### config.mk
export PLATFORM = ihp-sg13g2
export DESIGN_NAME = instr_encoder
export DESIGN_NICKNAME = d
export VERILOG_FILES = /design/src/rtl/instr_encoder.sv
export SDC_FILE = /design/constraint.sdc
export NUM_CORES = 1
export LEC_CHECK = 0
export BUFFER_PORTS_ARGS = -buffer_cell sg13g2_buf_2
export CAP_MARGIN = 20
export CORE_MARGIN = 24
export CORE_UTILIZATION = 41
export CTS_CLUSTER_SIZE = 6
export DETAILED_ROUTE_END_ITERATION = 8
export PLACE_DENSITY_LB_ADDON = 0.2
export RECOVER_POWER = 50
export SLEW_MARGIN = 40
export SYNTH_ARGS = -nofsm -noshare
export SYNTH_HDL_FRONTEND = slang
export SYNTH_SLANG_ARGS = --single-unit
### constraint.sdc
create_clock -name i_clk -period 2.58 [get_ports i_clk]
set_input_delay 0.129 -clock i_clk [delete_from_list [all_inputs] [get_ports i_clk]]
set_output_delay 0.129 -clock i_clk [all_outputs]
set_load 0.05 [all_outputs]
### src/rtl/instr_encoder.sv
// Packs opcode/source/destination fields into 16-bit instruction words and
// buffers them in a first-word-fall-through queue; illegal opcodes are dropped and flagged.
module instr_encoder #(
    parameter int         DEPTH      = 4,
    parameter logic [3:0] MAX_OPCODE = 4'hB
) (
    input  logic                     i_clk,
    input  logic                     i_reset,
    input  logic                     i_valid,
    output logic                     o_ready,
    input  logic [3:0]               i_opcode,
    input  logic [3:0]               i_srcadd_1,
    input  logic [3:0]               i_srcadd_2,
    input  logic [3:0]               i_destadd,
    output logic [15:0]              o_instruction,
    output logic                     o_valid,
    input  logic                     i_ready,
    output logic [$clog2(DEPTH):0]   o_count,
    output logic                     o_illegal,
    output logic [15:0]              o_issued
);

    localparam int              AW      = $clog2(DEPTH);
    localparam logic [AW:0]     DEPTH_L = (AW+1)'(DEPTH);
    localparam logic [AW:0]     CNT_ONE = (AW+1)'(1);
    localparam logic [AW-1:0]   PTR_ONE = AW'(1);

    function automatic logic [15:0] pack_fields(input logic [3:0] op,
                                                input logic [3:0] s1,
                                                input logic [3:0] s2,
                                                input logic [3:0] d);
        return {op, s1, s2, d};
    endfunction

    logic [15:0]   mem_r [DEPTH];
    logic [AW-1:0] wr_ptr_r;
    logic [AW-1:0] rd_ptr_r;
    logic [AW:0]   count_r;
    logic          illegal_r;
    logic [15:0]   issued_r;

    logic          accept_s;
    logic          legal_s;
    logic          wr_en_s;
    logic          rd_en_s;
    logic [AW:0]   count_next_s;

    assign o_ready   = (count_r < DEPTH_L);
    assign o_valid   = (count_r != '0);
    assign o_count   = count_r;
    assign o_illegal = illegal_r;
    assign o_issued  = issued_r;

    // Handshake decode and occupancy update.
    always_comb begin
        accept_s     = i_valid && o_ready;
        legal_s      = (i_opcode <= MAX_OPCODE);
        wr_en_s      = accept_s && legal_s;
        rd_en_s      = (count_r != '0) && i_ready;
        count_next_s = count_r;
        case ({wr_en_s, rd_en_s})
            2'b10:   count_next_s = count_r + CNT_ONE;
            2'b01:   count_next_s = count_r - CNT_ONE;
            default: count_next_s = count_r;
        endcase
    end

    // Head word is gated so the output is never X while the queue is empty.
    always_comb begin
        if (o_valid) begin
            o_instruction = mem_r[rd_ptr_r];
        end else begin
            o_instruction = 16'h0000;
        end
    end

    // Storage array; contents are intentionally not cleared by reset.
    always_ff @(posedge i_clk) begin
        if (wr_en_s && !i_reset) begin
            mem_r[wr_ptr_r] <= pack_fields(i_opcode, i_srcadd_1, i_srcadd_2, i_destadd);
        end
    end

    // Pointers, occupancy, illegal flag and issue counter.
    always_ff @(posedge i_clk) begin
        if (i_reset) begin
            wr_ptr_r  <= '0;
            rd_ptr_r  <= '0;
            count_r   <= '0;
            illegal_r <= 1'b0;
            issued_r  <= 16'h0000;
        end else begin
            if (wr_en_s) begin
                wr_ptr_r <= wr_ptr_r + PTR_ONE;
            end
            if (rd_en_s) begin
                rd_ptr_r <= rd_ptr_r + PTR_ONE;
                issued_r <= issued_r + 16'h0001;
            end
            count_r   <= count_next_s;
            illegal_r <= accept_s && !legal_s;
        end
    end

endmodule

### ihp-sg13g2_excerpts/config.mk
# From ihp-sg13g2/config.mk (excerpt)
# A value set with ?= is a default, which the design's own settings replace.
export DONT_USE_CELLS += \
sg13g2_lgcp_1 \
sg13g2_sighold \
sg13g2_slgcp_1 \
sg13g2_dfrbp_2
export IO_PLACER_V ?= Metal2
export IO_PLACER_H ?= Metal3
export MIN_ROUTING_LAYER    ?= Metal2
export MAX_ROUTING_LAYER    ?= Metal5
### ihp-sg13g2_excerpts/tech.lef
# From ihp-sg13g2/lef/sg13g2_tech.lef (excerpt)
LAYER Metal1
  TYPE ROUTING ;
  DIRECTION HORIZONTAL ;
  PITCH 0.42 ;
  WIDTH 0.16 ;
END Metal1
LAYER Metal2
  TYPE ROUTING ;
  DIRECTION VERTICAL ;
  PITCH 0.48 ;
  WIDTH 0.20 ;
END Metal2
LAYER Metal3
  TYPE ROUTING ;
  DIRECTION HORIZONTAL ;
  PITCH 0.42 ;
  WIDTH 0.20 ;
END Metal3
LAYER Metal4
  TYPE ROUTING ;
  DIRECTION VERTICAL ;
  PITCH 0.48 ;
  WIDTH 0.20 ;
END Metal4
LAYER Metal5
  TYPE ROUTING ;
  DIRECTION HORIZONTAL ;
  PITCH 0.42 ;
  WIDTH 0.20 ;
END Metal5
# From ihp-sg13g2/lef/sg13g2_stdcell.lef (excerpt)
SITE CoreSite
  CLASS CORE ;
  SIZE 0.48 BY 3.78 ;
END CoreSite
### ihp-sg13g2_excerpts/setRC.tcl
# From ihp-sg13g2/setRC.tcl (excerpt)
# kohm/um and pF/um, for estimates until the routed wires are extracted.
set_layer_rc -layer Metal2 -resistance 2.53519E-03 -capacitance 1.69121E-04
set_layer_rc -layer Metal3 -resistance 1.54329E-03 -capacitance 1.82832E-04
set_layer_rc -layer Metal4 -resistance 6.31424E-04 -capacitance 1.66454E-04
set_layer_rc -layer Metal5 -resistance 6.84051E-04 -capacitance 8.57431E-05
set_wire_rc -signal -resistance 2.07259E-03 -capacitance 1.73072E-04
set_wire_rc -clock -resistance 2.48603E-03 -capacitance 1.44812E-04
### ihp-sg13g2_excerpts/cells.lib
/* Parts of the Liberty data used for synthesis and timing (excerpt, values as in the source).
   Cells: for some kinds of gate, the type with the most instances after synthesis of the first run.
   It also covers part of the worst setup path after layout of the first run. Delay tables are given
   for some arcs of that path, cut to the rows and columns near its slews and loads. Of an arc's
   conditions, only those that set its delay on the path are kept. The other tables are samples, cut
   to their first index points. Other cells, attributes and tables are omitted. */
/* ihp-sg13g2/lib/sg13g2_stdcell_typ_1p20V_25C.lib */
library (sg13g2_stdcell_typ_1p20V_25C) {
  delay_model : table_lookup;
  capacitive_load_unit (1,pf);
  leakage_power_unit : "1pW";
  time_unit : "1ns";
  voltage_unit : "1V";
  nom_temperature : 25;
  nom_voltage : 1.2;
  operating_conditions (sg13g2_stdcell_typ_1p20V_25C) {
    process : 1;
    temperature : 25;
    voltage : 1.2;
  }
  power_lut_template (POWER_7x7ds1) {
    variable_1 : input_transition_time;
    variable_2 : total_output_net_capacitance;
  }
  lu_table_template (TIMING_DELAY_7x7ds1) {
    variable_1 : input_net_transition;
    variable_2 : total_output_net_capacitance;
  }
  power_lut_template (passive_POWER_7x1ds1) {
    variable_1 : input_transition_time;
  }
  cell (sg13g2_and2_1) {
    area : 9.072;
    cell_leakage_power : 137.61;
    pin (X) {
      direction : "output";
      function : "(A*B)";
    }
    pin (A) {
      direction : "input";
      capacitance : 0.00254256;
    }
    pin (B) {
      direction : "input";
      capacitance : 0.00253612;
    }
  }
  cell (sg13g2_buf_1) {
    area : 7.2576;
    pin (X) {
      direction : "output";
      function : "A";
      timing () {
        related_pin : "A";
        timing_sense : positive_unate;
        timing_type : combinational;
        cell_rise (TIMING_DELAY_7x7ds1) {
          index_1 ("0.6408, 1.263");
          index_2 ("0.0234, 0.039, 0.0648");
          values ( \
            "0.249008, 0.292117, 0.363637", \
            "0.315172, 0.358203, 0.429152" \
          );
        }
      }
    }
    pin (A) {
      direction : "input";
      capacitance : 0.00226339;
    }
  }
  cell (sg13g2_dfrbpq_1) {
    area : 48.9888;
    cell_leakage_power : 510.516;
    pin (Q) {
      direction : "output";
      function : "IQ";
    }
    pin (CLK) {
      direction : "input";
      capacitance : 0.00276968;
      internal_power () {
        rise_power (passive_POWER_7x1ds1) {
          index_1 ("0.0186, 0.0966, 0.174");
          values ( \
            "0.0110468, 0.0106605, 0.0106869" \
          );
        }
      }
    }
    pin (D) {
      direction : "input";
      capacitance : 0.00141962;
    }
    pin (RESET_B) {
      direction : "input";
      capacitance : 0.00508666;
    }
    ff (IQ,IQN) {
      clear : "RESET_B'";
      clocked_on : "CLK";
      next_state : "D";
    }
  }
  cell (sg13g2_mux2_1) {
    area : 18.144;
    cell_leakage_power : 246.339;
    pin (X) {
      direction : "output";
      function : "(!S*A0)+(S*A1)";
      timing () {
        related_pin : "S";
        timing_sense : negative_unate;
        timing_type : combinational;
        when : "(A0 * !A1)";
        cell_fall (TIMING_DELAY_7x7ds1) {
          index_1 ("0.174, 0.3294, 0.6408");
          index_2 ("0.001, 0.0234, 0.039");
          values ( \
            "0.193266, 0.259153, 0.295551", \
            "0.223782, 0.289763, 0.326061", \
            "0.268417, 0.334422, 0.370815" \
          );
        }
      }
      internal_power () {
        related_pin : "S";
        rise_power (POWER_7x7ds1) {
          index_1 ("0.0186, 0.0966");
          index_2 ("0.001, 0.0234");
          values ( \
            "0.00907677, 0.00945737", \
            "0.00898543, 0.00934673" \
          );
        }
      }
    }
    pin (A0) {
      direction : "input";
      capacitance : 0.00278055;
    }
    pin (A1) {
      direction : "input";
      capacitance : 0.00288461;
    }
    pin (S) {
      direction : "input";
      capacitance : 0.00505031;
    }
  }
  cell (sg13g2_nand2_1) {
    area : 7.2576;
    pin (Y) {
      direction : "output";
      function : "!(A*B)";
      timing () {
        related_pin : "B";
        timing_sense : negative_unate;
        timing_type : combinational;
        cell_fall (TIMING_DELAY_7x7ds1) {
          index_1 ("0.0186, 0.0966, 0.174");
          index_2 ("0.001, 0.0234, 0.039");
          values ( \
            "0.0350609, 0.128175, 0.191859", \
            "0.0596944, 0.16506, 0.229528", \
            "0.0739712, 0.196359, 0.264002" \
          );
        }
      }
    }
    pin (A) {
      direction : "input";
      capacitance : 0.00288593;
    }
    pin (B) {
      direction : "input";
      capacitance : 0.00297812;
    }
  }
  cell (sg13g2_nor2_1) {
    area : 7.2576;
    cell_leakage_power : 82.9235;
    pin (Y) {
      direction : "output";
      function : "!(A+B)";
    }
    pin (A) {
      direction : "input";
      capacitance : 0.00304068;
    }
    pin (B) {
      direction : "input";
      capacitance : 0.00291906;
    }
  }
  cell (sg13g2_nor2b_1) {
    area : 9.072;
    pin (Y) {
      direction : "output";
      function : "!(A+!B_N)";
      timing () {
        related_pin : "A";
        timing_sense : negative_unate;
        timing_type : combinational;
        cell_rise (TIMING_DELAY_7x7ds1) {
          index_1 ("0.0186, 0.0966, 0.174");
          index_2 ("0.001, 0.0234, 0.039");
          values ( \
            "0.035322, 0.168088, 0.258256", \
            "0.0582541, 0.20336, 0.293643", \
            "0.0706163, 0.236802, 0.328509" \
          );
        }
      }
    }
    pin (A) {
      direction : "input";
      capacitance : 0.00292348;
    }
    pin (B_N) {
      direction : "input";
      capacitance : 0.00226593;
    }
  }
}
[Word level (Yosys, flattened, before mapping)]
Memories as Yosys holds them, arrays and structs flattened. A register that Yosys moved wholly into a read port is not among the register bits.
Index checks and enable logic that the tools add are counted.
W data, S select, Z words.
Cells by class
  reductions and logical operators: 9
  multiplexer cells: 6
  add/subtract/negate cells: 5
  $lt $le $gt $ge: 2
  equality and inequality tests: 2
Operators with widths (number)
  $add A16 B1 Y16 const B: 1
  $mux W16: 1
  $pmux W3 S2: 1
  $logic_and A1 B1 Y1: 5
  $add A2 B1 Y2 const B: 2
  $le A4 B4 Y1 const B: 1
  $mux W2: 2
  $add A3 B1 Y3 const B: 1
  $lt A3 B3 Y1 const B: 1
  $reduce_bool A3 Y1: 1
  $sub A3 B1 Y3 const B: 1
  $eq A2 B1 Y1 const B: 1
  $eq A2 B2 Y1 const B: 1
  $logic_not A1 Y1: 2
  $mux W1: 2
  $reduce_bool A2 Y1: 1
Storage, ports and cells
  memory bits (writable): 64
  bits in registers: 24
  logic and storage cells: 30
  memories: 1
Memories
  mem_r: words 4, bits a word 16, read ports 1, clocked after Yosys merged registers in 1, write ports 1, RTL line 35  | logic [15:0] mem_r [DEPTH];

[Logic depth before layout (Yosys ltp)]
Gate-level depths: netlist of the first run.
  word-level depth: 6
  gate-level depth with buffers: 6
  depth with buffers taken out: 5

[Worst setup path before layout of the first run]
No wires, ideal clock.
  kind: register -> output
  start: register count_r[2] (netlist: o_count[2])
  end: output port o_instruction[10]
  path buffers: 2
  data arrival time: 1.327 ns
  setup slack: 1.124 ns
  required time: 2.451 ns
  stages on the path, launching flop included: 6
  cell sequence: dfrbpq_1 > nor3_2 > inv_1 > buf_1 > buf_1 > and2_1
Between the ends
  cells in the longest elaborated chain, start to end: 2
RTL lines
  start: declaration: RTL line 38  | logic [AW:0] count_r;
  start signal: assignment: RTL line 100  | count_r <= count_next_s;
  $reduce_bool A3 Y1: RTL line 49  | assign o_valid = (count_r != '0);
  via o_valid: RTL line 16  | output logic o_valid,
  $mux W16: RTL line 70  | if (o_valid) begin
  end: declaration: RTL line 15  | output logic [15:0] o_instruction,
The timed path passes the listed nets, and every way through them passes these cells.

[Worst setup path after layout of the first run]
  start: register count_r[2] (netlist: o_count[2])
  end: memory mem_r[1][9]
Between the ends
  cells in the longest elaborated chain, start to end: 6
RTL lines
  $lt A3 B3 Y1: RTL line 48  | assign o_ready = (count_r < DEPTH_L);
  $logic_and A1 B1 Y1: RTL line 56  | accept_s = i_valid && o_ready;
  $logic_and A1 B1 Y1: RTL line 58  | wr_en_s = accept_s && legal_s;
  $logic_and A1 B1 Y1: RTL line 79  | if (wr_en_s && !i_reset) begin
  $mux W1: RTL line 79
  $mux W1 (not written as such): RTL line 80  | mem_r[wr_ptr_r] <= pack_fields(i_opcode, i_srcadd_1, i_srcadd_2, i_destadd);
  end: declaration: RTL line 35
Every way passes these cells.

[The excerpt's cells in the synthesized netlist of the first run]
Instances and area
  dfrbpq_1: number 90, area of all instances 4409.0 um^2
  mux2_1: number 61, area of all instances 1106.8 um^2
  and2_1: number 20, area of all instances 181.4 um^2
  nor2_1: number 20, area of all instances 145.2 um^2
  buf_1: number 7, area of all instances 50.8 um^2
  nand2_1: number 5, area of all instances 36.3 um^2
  nor2b_1: number 4, area of all instances 36.3 um^2
  other types (25): number 106, area of all instances 1692.8 um^2
  total: number 313, area of all instances 7658.6 um^2

[Cell delays on the worst setup path of the routed design of the first run]
Extracted parasitics: loads include the wires, and delays are computed at the effective capacitance, not at the whole load.
Start of the path
  kind: register -> register
  launch clock arrival: 0.3357 ns
Arc by arc
  dfrbpq_1: timing arc CLK to Q, edge in and out rise to fall, wire delay to the input 0.0000 ns, slew at the input 0.0350 ns, fanout 8, output load 0.0291 pF, cell delay 0.2297 ns, output arrival 0.5653 ns
  nor2b_1: timing arc A to Y, edge in and out fall to rise, wire delay to the input 0.0001 ns, slew at the input 0.0948 ns, fanout 4, output load 0.0163 pF, cell delay 0.1568 ns, output arrival 0.7222 ns
  nand2_1: timing arc B to Y, edge in and out rise to fall, wire delay to the input 0.0002 ns, slew at the input 0.1557 ns, fanout 2, output load 0.0092 pF, cell delay 0.1140 ns, output arrival 0.8363 ns
  nor4_1: timing arc D to Y, edge in and out fall to rise, wire delay to the input 0.0001 ns, slew at the input 0.0766 ns, fanout 7, output load 0.0519 pF, cell delay 0.6944 ns, output arrival 1.5308 ns
  buf_1: timing arc A to X, edge in and out rise to rise, wire delay to the input 0.0008 ns, slew at the input 0.8909 ns, fanout 6, output load 0.0491 pF, cell delay 0.3460 ns, output arrival 1.8777 ns
  mux2_1: timing arc S to X, edge in and out rise to fall, wire delay to the input 0.0007 ns, slew at the input 0.2082 ns, fanout 1, output load 0.0038 pF, cell delay 0.2084 ns, output arrival 2.0868 ns
At the end point
  data arrival time: 2.0868 ns
  required time: 2.8001 ns
  setup slack: 0.7133 ns

==> flow_summary.toml, run 1 <==
[status]
status = "finished with violations"
failed_checks = "max-fanout violations"

[logic_synthesis]
syn_area_sq_um = 7660
synth_top_cell_by_area = "dfrbpq_1"
ys_ff_latch = 90
yosysMostFrequentCell = "dfrbpq_1"
netlist_top_cells_area = "dfrbpq_1 (58%), mux2_1 (14%), mux4_1 (8.0%)"
synth_top_cell_area_share_pct = 57.6
ys.flop_type = "dfrbpq_1"
synth_common_cells = "dfrbpq_1 (90), mux2_1 (61), and2_1 (20), nor2_1 (20), mux4_1 (16)"
syn_avg_cell_area_sq_um = 24.5
yosysWarnings = 1
ys_seq_area_share_pct = 57.6
yosysUniqueCellTypes = 32
synth_cells = 313

[setup_path]
end_kind = "flip-flop"
regToRegStartpoint = "o_count[2]$_SDFFE_PP0P_"
crit_path_top_delay_cell = "nor4_1"
critical-path-max-stage-delay_ns = 0.69
critPathKind = "flip-flop to flip-flop"
start_kind = "flip-flop"
r2r_end = "mem_r[1][9]$_DFFE_PP_"
cp_cell_sequence = "nor2b_1, nand2_1, nor4_1, buf_1, mux2_1"
crit_family = "simple AND/OR/NAND/NOR gates"
reg2reg_depth = 5
critical_path_required_ns = 2.80
crit_buf_inv = 1
rrSetupSlack_ns = 0.71
critPathMaxFanout = 8
cp.arrival_ns = 2.09

[clock_tree]
cts_repair_resize_count = 0
cts_hold_buf = 7
numCtsBuffers = 17
htreeDepth = 4
cts.clk_slew.worst_paths_ns = 0.04
clock_sinks = 90
cts_tree = "done"
ctsLongestPathBuffers = 2
clk_latency_ns = 0.34
postCtsSetupRepairBufs = 0
cts_root_buf = "buf_4"

[hold_path]
hold_end = "o_illegal$_SDFF_PP0_"
hold_depth = 3
hold_start = "i_opcode[3]"
hold_class = "input pin to flip-flop"

[power]
vdd_ir_drop_max_uv = 4010
power_density_nw_per_um2 = 388
leakage_nw = 590

[global_routing]
antenna_found_initial = 0
grt_pass1_wl_um = 19700
grt_pass1_vias = 2976
grt_max_degree = 17
grt_usage_pct = 5.25
grt.overflow.total = 0

[floorplanning]
die_y_um = 185
num_tap_cells = 0
design.core.area_sq_um = 18000
start_util_pct = 42.5
dieWidth_um = 185
rows = 35
num_io_pins = 58
die_area_sq_um = 34100

[timing]
drv_fanout = 1
worst_slack_ns = 0.713
fin_crit_ns = 1.87
finalSetupTns_ns = 0
final_hold_viol_count = 0
min_period_over_period_pct = 72.4
fin_skew_ns = 0.00257
max_freq_mhz = 536
rsz0062_at_grt = "false"
setup_viol = 0
max_slew_margin_pct = 64.5
worst_slew_pin_slew_ns = 0.891
finalMaxSlewViolations = 0

[drt]
vias_per_cell = 5.37
drt-total-wl_um = 12800
dr.pass1.iters = 4
metal4WireLength_um = 71
wl_metal3_um = 5890
drt-metal2-wl_um = 6870
drc = 0
antenna_left = 0
vias = 2700
routedWlPerCell_um = 25.5
drt_iter0_drc = 80

[finish]
final_nets = 519
drive_gt1_share_pct = 12.1
final_util_pct = 52.2
diodes = 0
area_growth_pct = 22.8

[run]
drv_cap = 0

[placement]
pre_cts_slack_ns = 1.12
gp_congestion = 0.501
port_buffers = 57
dpl.hpwl_um = 9940
==> metal layers <==
metal   vias to the layer above  GRT usage [%]  share of wire [%]
Metal2                     1187           12.8                 54
Metal4                        0              0               0.55
Metal5                        -              0                  0
Metal1                     1493              -                  -
Metal3                       20           8.61                 46
==> flip-flops by register name, summed over array words and instances (netlist names), named ones only <==
name       count
o_issued      16
mem_r         64
rd_ptr_r       2
wr_ptr_r       2
o_illegal      1
o_count        3
==> kinds of logic (layout without fill, tap and decap cells) <==
group                  count (synthesis)  after routing  synth area share (%)
flip-flops                            90             90                  57.6
AND/OR/NAND/NOR                       87             87                  11.2
multiplexers                          83             83                  24.0
buffers and inverters                 24            125                  2.80
AO/OA/AOI/OAI                         14             14                  1.73
XOR/XNOR                              14             14                  2.65
other                                  1             90                0.0948
==> worst reg2reg max path, stage delays in order, from the launching register on <==
cell and delay [ns]:
dfrbpq_1 0.23, nor2b_1 0.16, nand2_1 0.11, nor4_1 0.69, buf_1 0.35, mux2_1 0.21
==> area by class of cell <==
type	instances	area [sq um]
clock buffers	17	392
tie cells	90	653
multi-input cells	198	2980
repair buffers	95	900
fillers	995	8630
clock inverters	6	32.7
flip-flops and latches	90	4410
inverters	7	38.1
==> cell usage in the layout, fill, tap and decap left out, types with 2 or more instances in the layout <==
| cell type | synthesis | layout |
|---|---|---|
| dlygate4sd3_1 | 0 | 16 |
| mux4_1 | 16 | 16 |
| or3_1 | 4 | 4 |
| o21ai_1 | 7 | 7 |
| mux2_2 | 6 | 6 |
| nand2_1 | 5 | 7 |
| buf_8 | 2 | 16 |
| tiehi | 1 | 90 |
| nor4_1 | 3 | 5 |
| a21oi_1 | 6 | 6 |
| dfrbpq_1 | 90 | 90 |
| and2_1 | 20 | 20 |
| nor3_1 | 5 | 6 |
| nor2_1 | 20 | 20 |
| nand4_1 | 6 | 6 |
| buf_2 | 7 | 36 |
| xnor2_1 | 7 | 7 |
| and4_1 | 2 | 2 |
| and3_1 | 2 | 2 |
| nor2b_1 | 4 | 5 |
| mux2_1 | 61 | 61 |
| nand3_1 | 6 | 6 |
| inv_1 | 7 | 13 |
| buf_1 | 7 | 43 |
| xor2_1 | 7 | 7 |
==> power breakdown <==
group | internal (mW) | switching [mW]
Sequential | 2.25 | 0.0930
Combinational | 0.276 | 0.209
Clock | 0.475 | 0.347
Total | 3.00 | 0.649
==> how the worst max path moves through the flow <==
stage / slack (ns) / cells after the start / from / to
CTS: 0.86 / 5 / flip-flop / o_instruction[15]
detailed placement: 1.12 / 5 / o_count[2]$_SDFFE_PP0P_ / mem_r[3][6]$_DFFE_PP_
floorplan: 1.12 / 5 / o_count[2]$_SDFFE_PP0P_ / o_instruction[10]
global placement: 1.11 / 5 / o_count[2]$_SDFFE_PP0P_ / mem_r[3][4]$_DFFE_PP_
global route: 0.51 / 6 / o_count[0]$_SDFFE_PP0P_ / o_instruction[6]
finish: 0.71 / 5 / o_count[2]$_SDFFE_PP0P_ / mem_r[1][9]$_DFFE_PP_
==> through the flow <==
step                      area, sq um  std cells  hold slack (ns)  total power [mW]
after floorplan                  8300        402            0.242              2.71
after global placement           8810        464            0.301              2.83
after detailed placement         8810        464            0.310              2.84
after CTS                        9350        494         0.000431              3.67
after global routing             9410        503           0.0123              3.79
final                            9410        503           0.0274              3.65
No activity file was read; power rests on OpenSTA's default activity.
==> run 2, diff against run 1 <==
--- a/config.mk
+++ b/config.mk
@@ -5,6 +5,7 @@
 export SDC_FILE = /design/constraint.sdc
 export NUM_CORES = 1
 export LEC_CHECK = 0
+export ABC_AREA = 1
 export BUFFER_PORTS_ARGS = -buffer_cell sg13g2_buf_2
 export CAP_MARGIN = 20
 export CORE_MARGIN = 24
==> constraint.sdc (replaced) <==
create_clock -name i_clk -period 1.9 [get_ports i_clk]
set_input_delay 0.095 -clock i_clk [delete_from_list [all_inputs] [get_ports i_clk]]
set_output_delay 0.095 -clock i_clk [all_outputs]
set_load 0.05 [all_outputs]
==> run 2 against run 1 <==
  * The flow still finishes with violations (max-fanout violations)
  * Non-clock buffer count up 19
  * Combinational power up 94%
  * Register-to-register slack worse by 0.38 ns
  * First-iteration DRC count up 60%
  * Count of clock-buffer cells in the layout unchanged
  * Clock power up 37%
  * Clock skew up 0.0016 ns
  * Largest power group unchanged
  * Wire length up 6.9%
  * Critical endpoint is now o_instruction[11]
==> flow_summary.toml, run 2 <==
[drt]
dr.pass1.iters = 4
drt_iter0_drc = 128
drt-total-wl_um = 13700
vias_per_cell = 5.11
routedWlPerCell_um = 20.0
drc = 0
vias = 3511
antenna_left = 0

[finish]
fin_cells = 687
final_util_pct = 53.1
drive_gt1_share_pct = 8.88
final_nets = 703
area_growth_pct = 25.2
n_fill_cell = 1046
largest_reg_flops = 64
multi_input_area_sq_um = 2710
mostFrequentLayoutCells = "dfrbpq_1 (90), tiehi (90), o21ai_1 (69), inv_1 (64), buf_1 (61)"
seq_area_sq_um = 4410
regMostFlops = "mem_r"
diodes = 0

[timing]
drv_fanout = 1
holdWs_ns = 0.0178
min_period_over_period_pct = 84.9
finalMaxSlewViolations = 0
fin_skew_ns = 0.00412
max_freq_mhz = 620
finalSetupTns_ns = 0
final_hold_viol_count = 0
rsz0062_at_grt = "false"
worst_slew_pin_slew_ns = 0.400
fin_crit_ns = 1.61
setup_viol = 0
max_slew_margin_pct = 84.1

[setup_path]
start_kind = "flip-flop"
cp.arrival_ns = 1.52
critPathKind = "flip-flop to primary output"
end_kind = "primary output"
critPathMaxFanout = 8
critical_path_required_ns = 1.80

[global_routing]
grt_pass1_wl_um = 22000
grt_usage_pct = 5.74
antenna_found_initial = 0
grt.overflow.total = 0
grt_pass1_vias = 3630
grt_max_degree = 17

[floorplanning]
num_tap_cells = 0
num_io_pins = 58
die_y_um = 185
design.core.area_sq_um = 18000
rows = 35
start_util_pct = 42.4
dieWidth_um = 185
die_area_sq_um = 34100

[clock_tree]
cts_repair_resize_count = 0
clock_sinks = 90
postCtsSetupRepairBufs = 0
ctsLongestPathBuffers = 2
cts.clk_slew.worst_paths_ns = 0.04
numCtsBuffers = 17
clk_latency_ns = 0.34
cts_hold_buf = 18
cts_tree = "done"
cts_root_buf = "buf_4"
htreeDepth = 4

[logic_synthesis]
synth_cells = 489
yosysWarnings = 1
ys_ff_latch = 90
netlist_top_cells_area = "dfrbpq_1 (58%), o21ai_1 (8.2%), a21oi_1 (6.3%)"
synth_common_cells = "dfrbpq_1 (90), o21ai_1 (69), nand2_1 (59)"
syn_area_sq_um = 7650
ys_seq_area_share_pct = 57.7
synth_top_cell_area_share_pct = 57.7
yosysUniqueCellTypes = 23
ys.flop_type = "dfrbpq_1"
syn_avg_cell_area_sq_um = 15.6
yosysMostFrequentCell = "dfrbpq_1"
synth_top_cell_by_area = "dfrbpq_1"

[placement]
dpl.hpwl_um = 10500
placedCellCount = 646
gp_congestion = 0.492
port_buffers = 57

[power]
leakage_nw = 571
power_density_nw_per_um2 = 544
vdd_ir_drop_max_uv = 9090
total_power_mw = 5.21

[status]
failed_checks = "max-fanout violations"
status = "finished with violations"

[hold_path]
hold_class = "input pin to flip-flop"

[run]
drv_cap = 0
-- run 2: cell count changes after synthesis, moves of 20 or more --
cell,previous run,this run
nor2_1,20,40
and2_1,20,0
inv_1,7,58
mux2_1,61,0
a21oi_1,6,53
nand2b_1,0,33
buf_1,7,28
nand2_1,5,59
o21ai_1,7,69
-- run 2: final timing paths --
| kind | slack, ns | depth (start not counted) | startpoint | to |
|---|---|---|---|---|
| worst min register to register | 0.29 | 2 | mem_r[0][3]$_DFFE_PP_ | mem_r[0][3]$_DFFE_PP_ |
| worst max-delay path | 0.29 | 7 | flip-flop | o_instruction[11] |
| worst max register to register | 0.33 | 9 | o_count[2]$_SDFFE_PP0P_ | o_issued[15]$_SDFFE_PP0P_ |
| worst min-delay path | 0.02 | 3 | i_opcode[2] | mem_r[1][14]$_DFFE_PP_ |
-- run 2: power breakdown --
group	total, mW	internal, mW	switching (mW)
Sequential	3.14	3.03	0.113
Combinational	0.942	0.334	0.608
Clock	1.13	0.645	0.481
Total	5.21	4.01	1.20
-- run 2: cell type report --
class | instances | share of cell area [%]
Clock buffer | 17 | 4.09
Clock inverter | 6 | 0.341
Inverter | 58 | 3.30
Multi-Input combinational cell | 312 | 28.3
Sequential cell | 90 | 46.1
Tie cell | 90 | 6.82
Timing Repair Buffer | 114 | 11.1
-- run 2: worst max-delay path: stages, from the launching register on --
cell	delay (ns)
dfrbpq_1	0.25
inv_1	0.16
buf_1	0.18
buf_1	0.16
a21oi_1	0.10
o21ai_1	0.07
a21oi_1	0.08
buf_2	0.17
-- run 2: stage by stage --
| step | setup slack, ns | instance area [sq um] |
|---|---|---|
| floorplan | 0.215 | 8290 |
| CTS | 0.269 | 9630 |
| finish | 0.288 | 9570 |
| global placement | 0.395 | 8910 |
| detailed placement | 0.343 | 8910 |
| global route | 0.107 | 9570 |
-- run 2: routing by layer --
| metal | track usage (%) | vias up | routed length (um) |
|---|---|---|---|
| Metal1 | - | 1966 | - |
| Metal2 | 14.2 | 1516 | 7420 |
| Metal3 | 9.33 | 29 | 6130 |
| Metal4 | 0 | 0 | 164 |
| Metal5 | 0 | - | 0 |
-- run 2: kinds of logic (layout without fill, tap and decap cells) --
kind of cell	after synthesis	in the layout	share of synthesized area, %
compound gates	125	125	15.0
buf+inv	86	195	6.79
flops	90	90	57.7
other cells	1	90	0.0949
simple gates	187	187	20.4
==> run 3, diff against run 2 <==
--- a/config.mk
+++ b/config.mk
@@ -5,7 +5,7 @@
 export SDC_FILE = /design/constraint.sdc
 export NUM_CORES = 1
 export LEC_CHECK = 0
-export ABC_AREA = 1
+export ABC_AREA = 0
 export BUFFER_PORTS_ARGS = -buffer_cell sg13g2_buf_2
 export CAP_MARGIN = 20
 export CORE_MARGIN = 24
==> constraint.sdc (replaced) <==
create_clock -name i_clk -period 1.6 [get_ports i_clk]
set_input_delay 0.08 -clock i_clk [delete_from_list [all_inputs] [get_ports i_clk]]
set_output_delay 0.08 -clock i_clk [all_outputs]
set_load 0.05 [all_outputs]
==> run 3 against run 2 <==
  * The run still ends with max-fanout violations unresolved
  * Die area up 0.12%
  * Combinational power down 17%
  * Clock power up 17%
  * Largest power group unchanged
  * Design area down 0.51%
  * Wire length down 5.9%
  * First-iteration DRC count down 5.5%
  * Critical path type unchanged
  * Sequential power up 20%
  * Count of clock-buffer cells in the layout unchanged
  * Clock skew about the same
==> flow_summary.toml, run 3 (synthesis results as in run 1) <==
[drt]
metal4WireLength_um = 35
vias = 2730
vias_per_cell = 5.34
drt-total-wl_um = 12900
drt-metal2-wl_um = 6850
routed.top_layer = "Metal4"
routedWlPerCell_um = 25.3
antenna_left = 0
dr.pass1.iters = 4
drt_iter0_drc = 121
wl_metal3_um = 6020
drc = 0

[timing]
final_hold_viol_count = 0
rsz0062_at_grt = "false"
max_freq_mhz = 686
worst_slew_pin_slew_ns = 0.304
finalMaxSlewViolations = 0
fin_skew_ns = 0.00437
min_period_over_period_pct = 91.1
setup_viol = 0
worst_slack_ns = 0.142
finalSetupTns_ns = 0
fin_crit_ns = 1.46
max_slew_margin_pct = 87.9
drv_fanout = 1

[setup_path]
end_kind = "primary output"
regToRegStartpoint = "o_count[2]$_SDFFE_PP0P_"
critical_path_required_ns = 1.52
critPathKind = "flip-flop to primary output"
start_kind = "flip-flop"
cp.arrival_ns = 1.38
critPathMaxFanout = 6

[clock_tree]
clock_sinks = 90
htreeDepth = 4
cts_tree = "done"
cts.clk_slew.worst_paths_ns = 0.03
clk_latency_ns = 0.33
ctsLongestPathBuffers = 2
cts_root_buf = "buf_4"
numCtsBuffers = 17

[finish]
drive_gt1_share_pct = 12.7
mostFrequentLayoutCells = "dfrbpq_1 (90), tiehi (90), mux2_1 (61), buf_1 (45), buf_2 (37)"
largest_reg_flops = 64
final_util_pct = 52.8
regMostFlops = "mem_r"
area_growth_pct = 24.4
final_nets = 527
diodes = 0

[run]
drv_cap = 0

[global_routing]
grt_pass1_wl_um = 20400
grt_usage_pct = 5.32
grt_pass1_vias = 3089
antenna_found_initial = 0
grt.overflow.total = 0
grt_max_degree = 17

[placement]
pre_cts_slack_ns = 0.242
gp_congestion = 0.493
dpl.hpwl_um = 9910
port_buffers = 57

[floorplanning]
dieWidth_um = 185
num_tap_cells = 0
die_y_um = 185
num_io_pins = 58
rows = 35
start_util_pct = 42.5
die_area_sq_um = 34100
design.core.area_sq_um = 18000

[power]
internal_power_mw = 4.84
power_density_nw_per_um2 = 618
leakage_nw = 586
power_frac_seq_pct = 64.2
p_sw_share_pct = 17.7
vdd_ir_drop_max_uv = 4690
clockPowerShare_pct = 22.5
combPwrFrac_pct = 13.3
switching_power_mw = 1.04

[hold_path]
hold_class = "input pin to flip-flop"
hold_start = "i_ready"

[status]
status = "finished with violations"
failed_checks = "max-fanout violations"
-- run 3: cell count changes in the layout (fill, tap and decap cells not counted), sizes merged, moves of 20 or more --
cell | previous run | this run
nand2 | 61 | 8
nand2b | 34 | 1
inv | 64 | 13
nor2 | 41 | 20
mux2 | 0 | 67
and2 | 0 | 20
a21oi | 54 | 6
o21ai | 69 | 7
-- run 3: worst paths after layout --
check | end | slack (ns) | cells after the start
max | o_instruction[14] | 0.14 | 4
min | o_issued[8]$_SDFFE_PP0P_ | 0.11 | 5
max reg2reg | mem_r[2][6]$_DFFE_PP_ | 0.23 | 5
min reg2reg | o_issued[15]$_SDFFE_PP0P_ | 0.32 | 2
-- run 3: power by group through the flow --
stage / registers [mW] / logic [mW] / clock network (mW)
2_1_floorplan: 3.76 / 0.604 / 0
3_3_place_gp: 3.81 / 0.749 / 0
3_5_place_dp: 3.81 / 0.760 / 0
4_1_cts: 3.78 / 0.796 / 1.36
5_1_grt: 3.81 / 0.851 / 1.45
6_report: 3.78 / 0.783 / 1.32
-- run 3: cell type report --
type                       instances  area [sq um]
clock buffer                      17           392
clock inverter                     6          32.7
fill                             989          8510
inverter                           7          38.1
multi-input combinational        198          3000
sequential                        90          4410
tie                               90           653
timing repair buffer             103          1000
-- run 3: critical path: stages (launching register included) --
cell      delay (ns)
dfrbpq_1        0.32
buf_2           0.24
mux4_1          0.27
and2_1          0.08
buf_2           0.14
-- run 3: per-layer routing --
| layer | global-route usage (%) | vias up |
|---|---|---|
| Metal5 | 0 | - |
| Metal4 | 0 | 0 |
| Metal3 | 9.05 | 12 |
| Metal2 | 12.6 | 1211 |
| Metal1 | - | 1507 |
-- run 3: repair_timing --
| item | 4_1_cts | 5_1_grt |
|---|---|---|
| endpoints found under the setup margin | 2 | 14 |
| resized for setup | 1 | 0 |
| endpoints found under the hold margin | 66 | 0 |
| pin swaps | 0 | 1 |
| setup buffers | 0 | 1 |
| hold buffers | 19 | 0 |
-- run 3: stage by stage --
stage	instance area (sq um)	hold slack (ns)	power, mW	instances
after detailed placement	8850	0.271	4.57	468
after global placement	8850	0.264	4.56	468
after CTS	9590	0.0805	5.94	510
final	9520	0.112	5.88	511
after global routing	9520	0.0998	6.11	511
after floorplan	8300	0.193	4.36	402
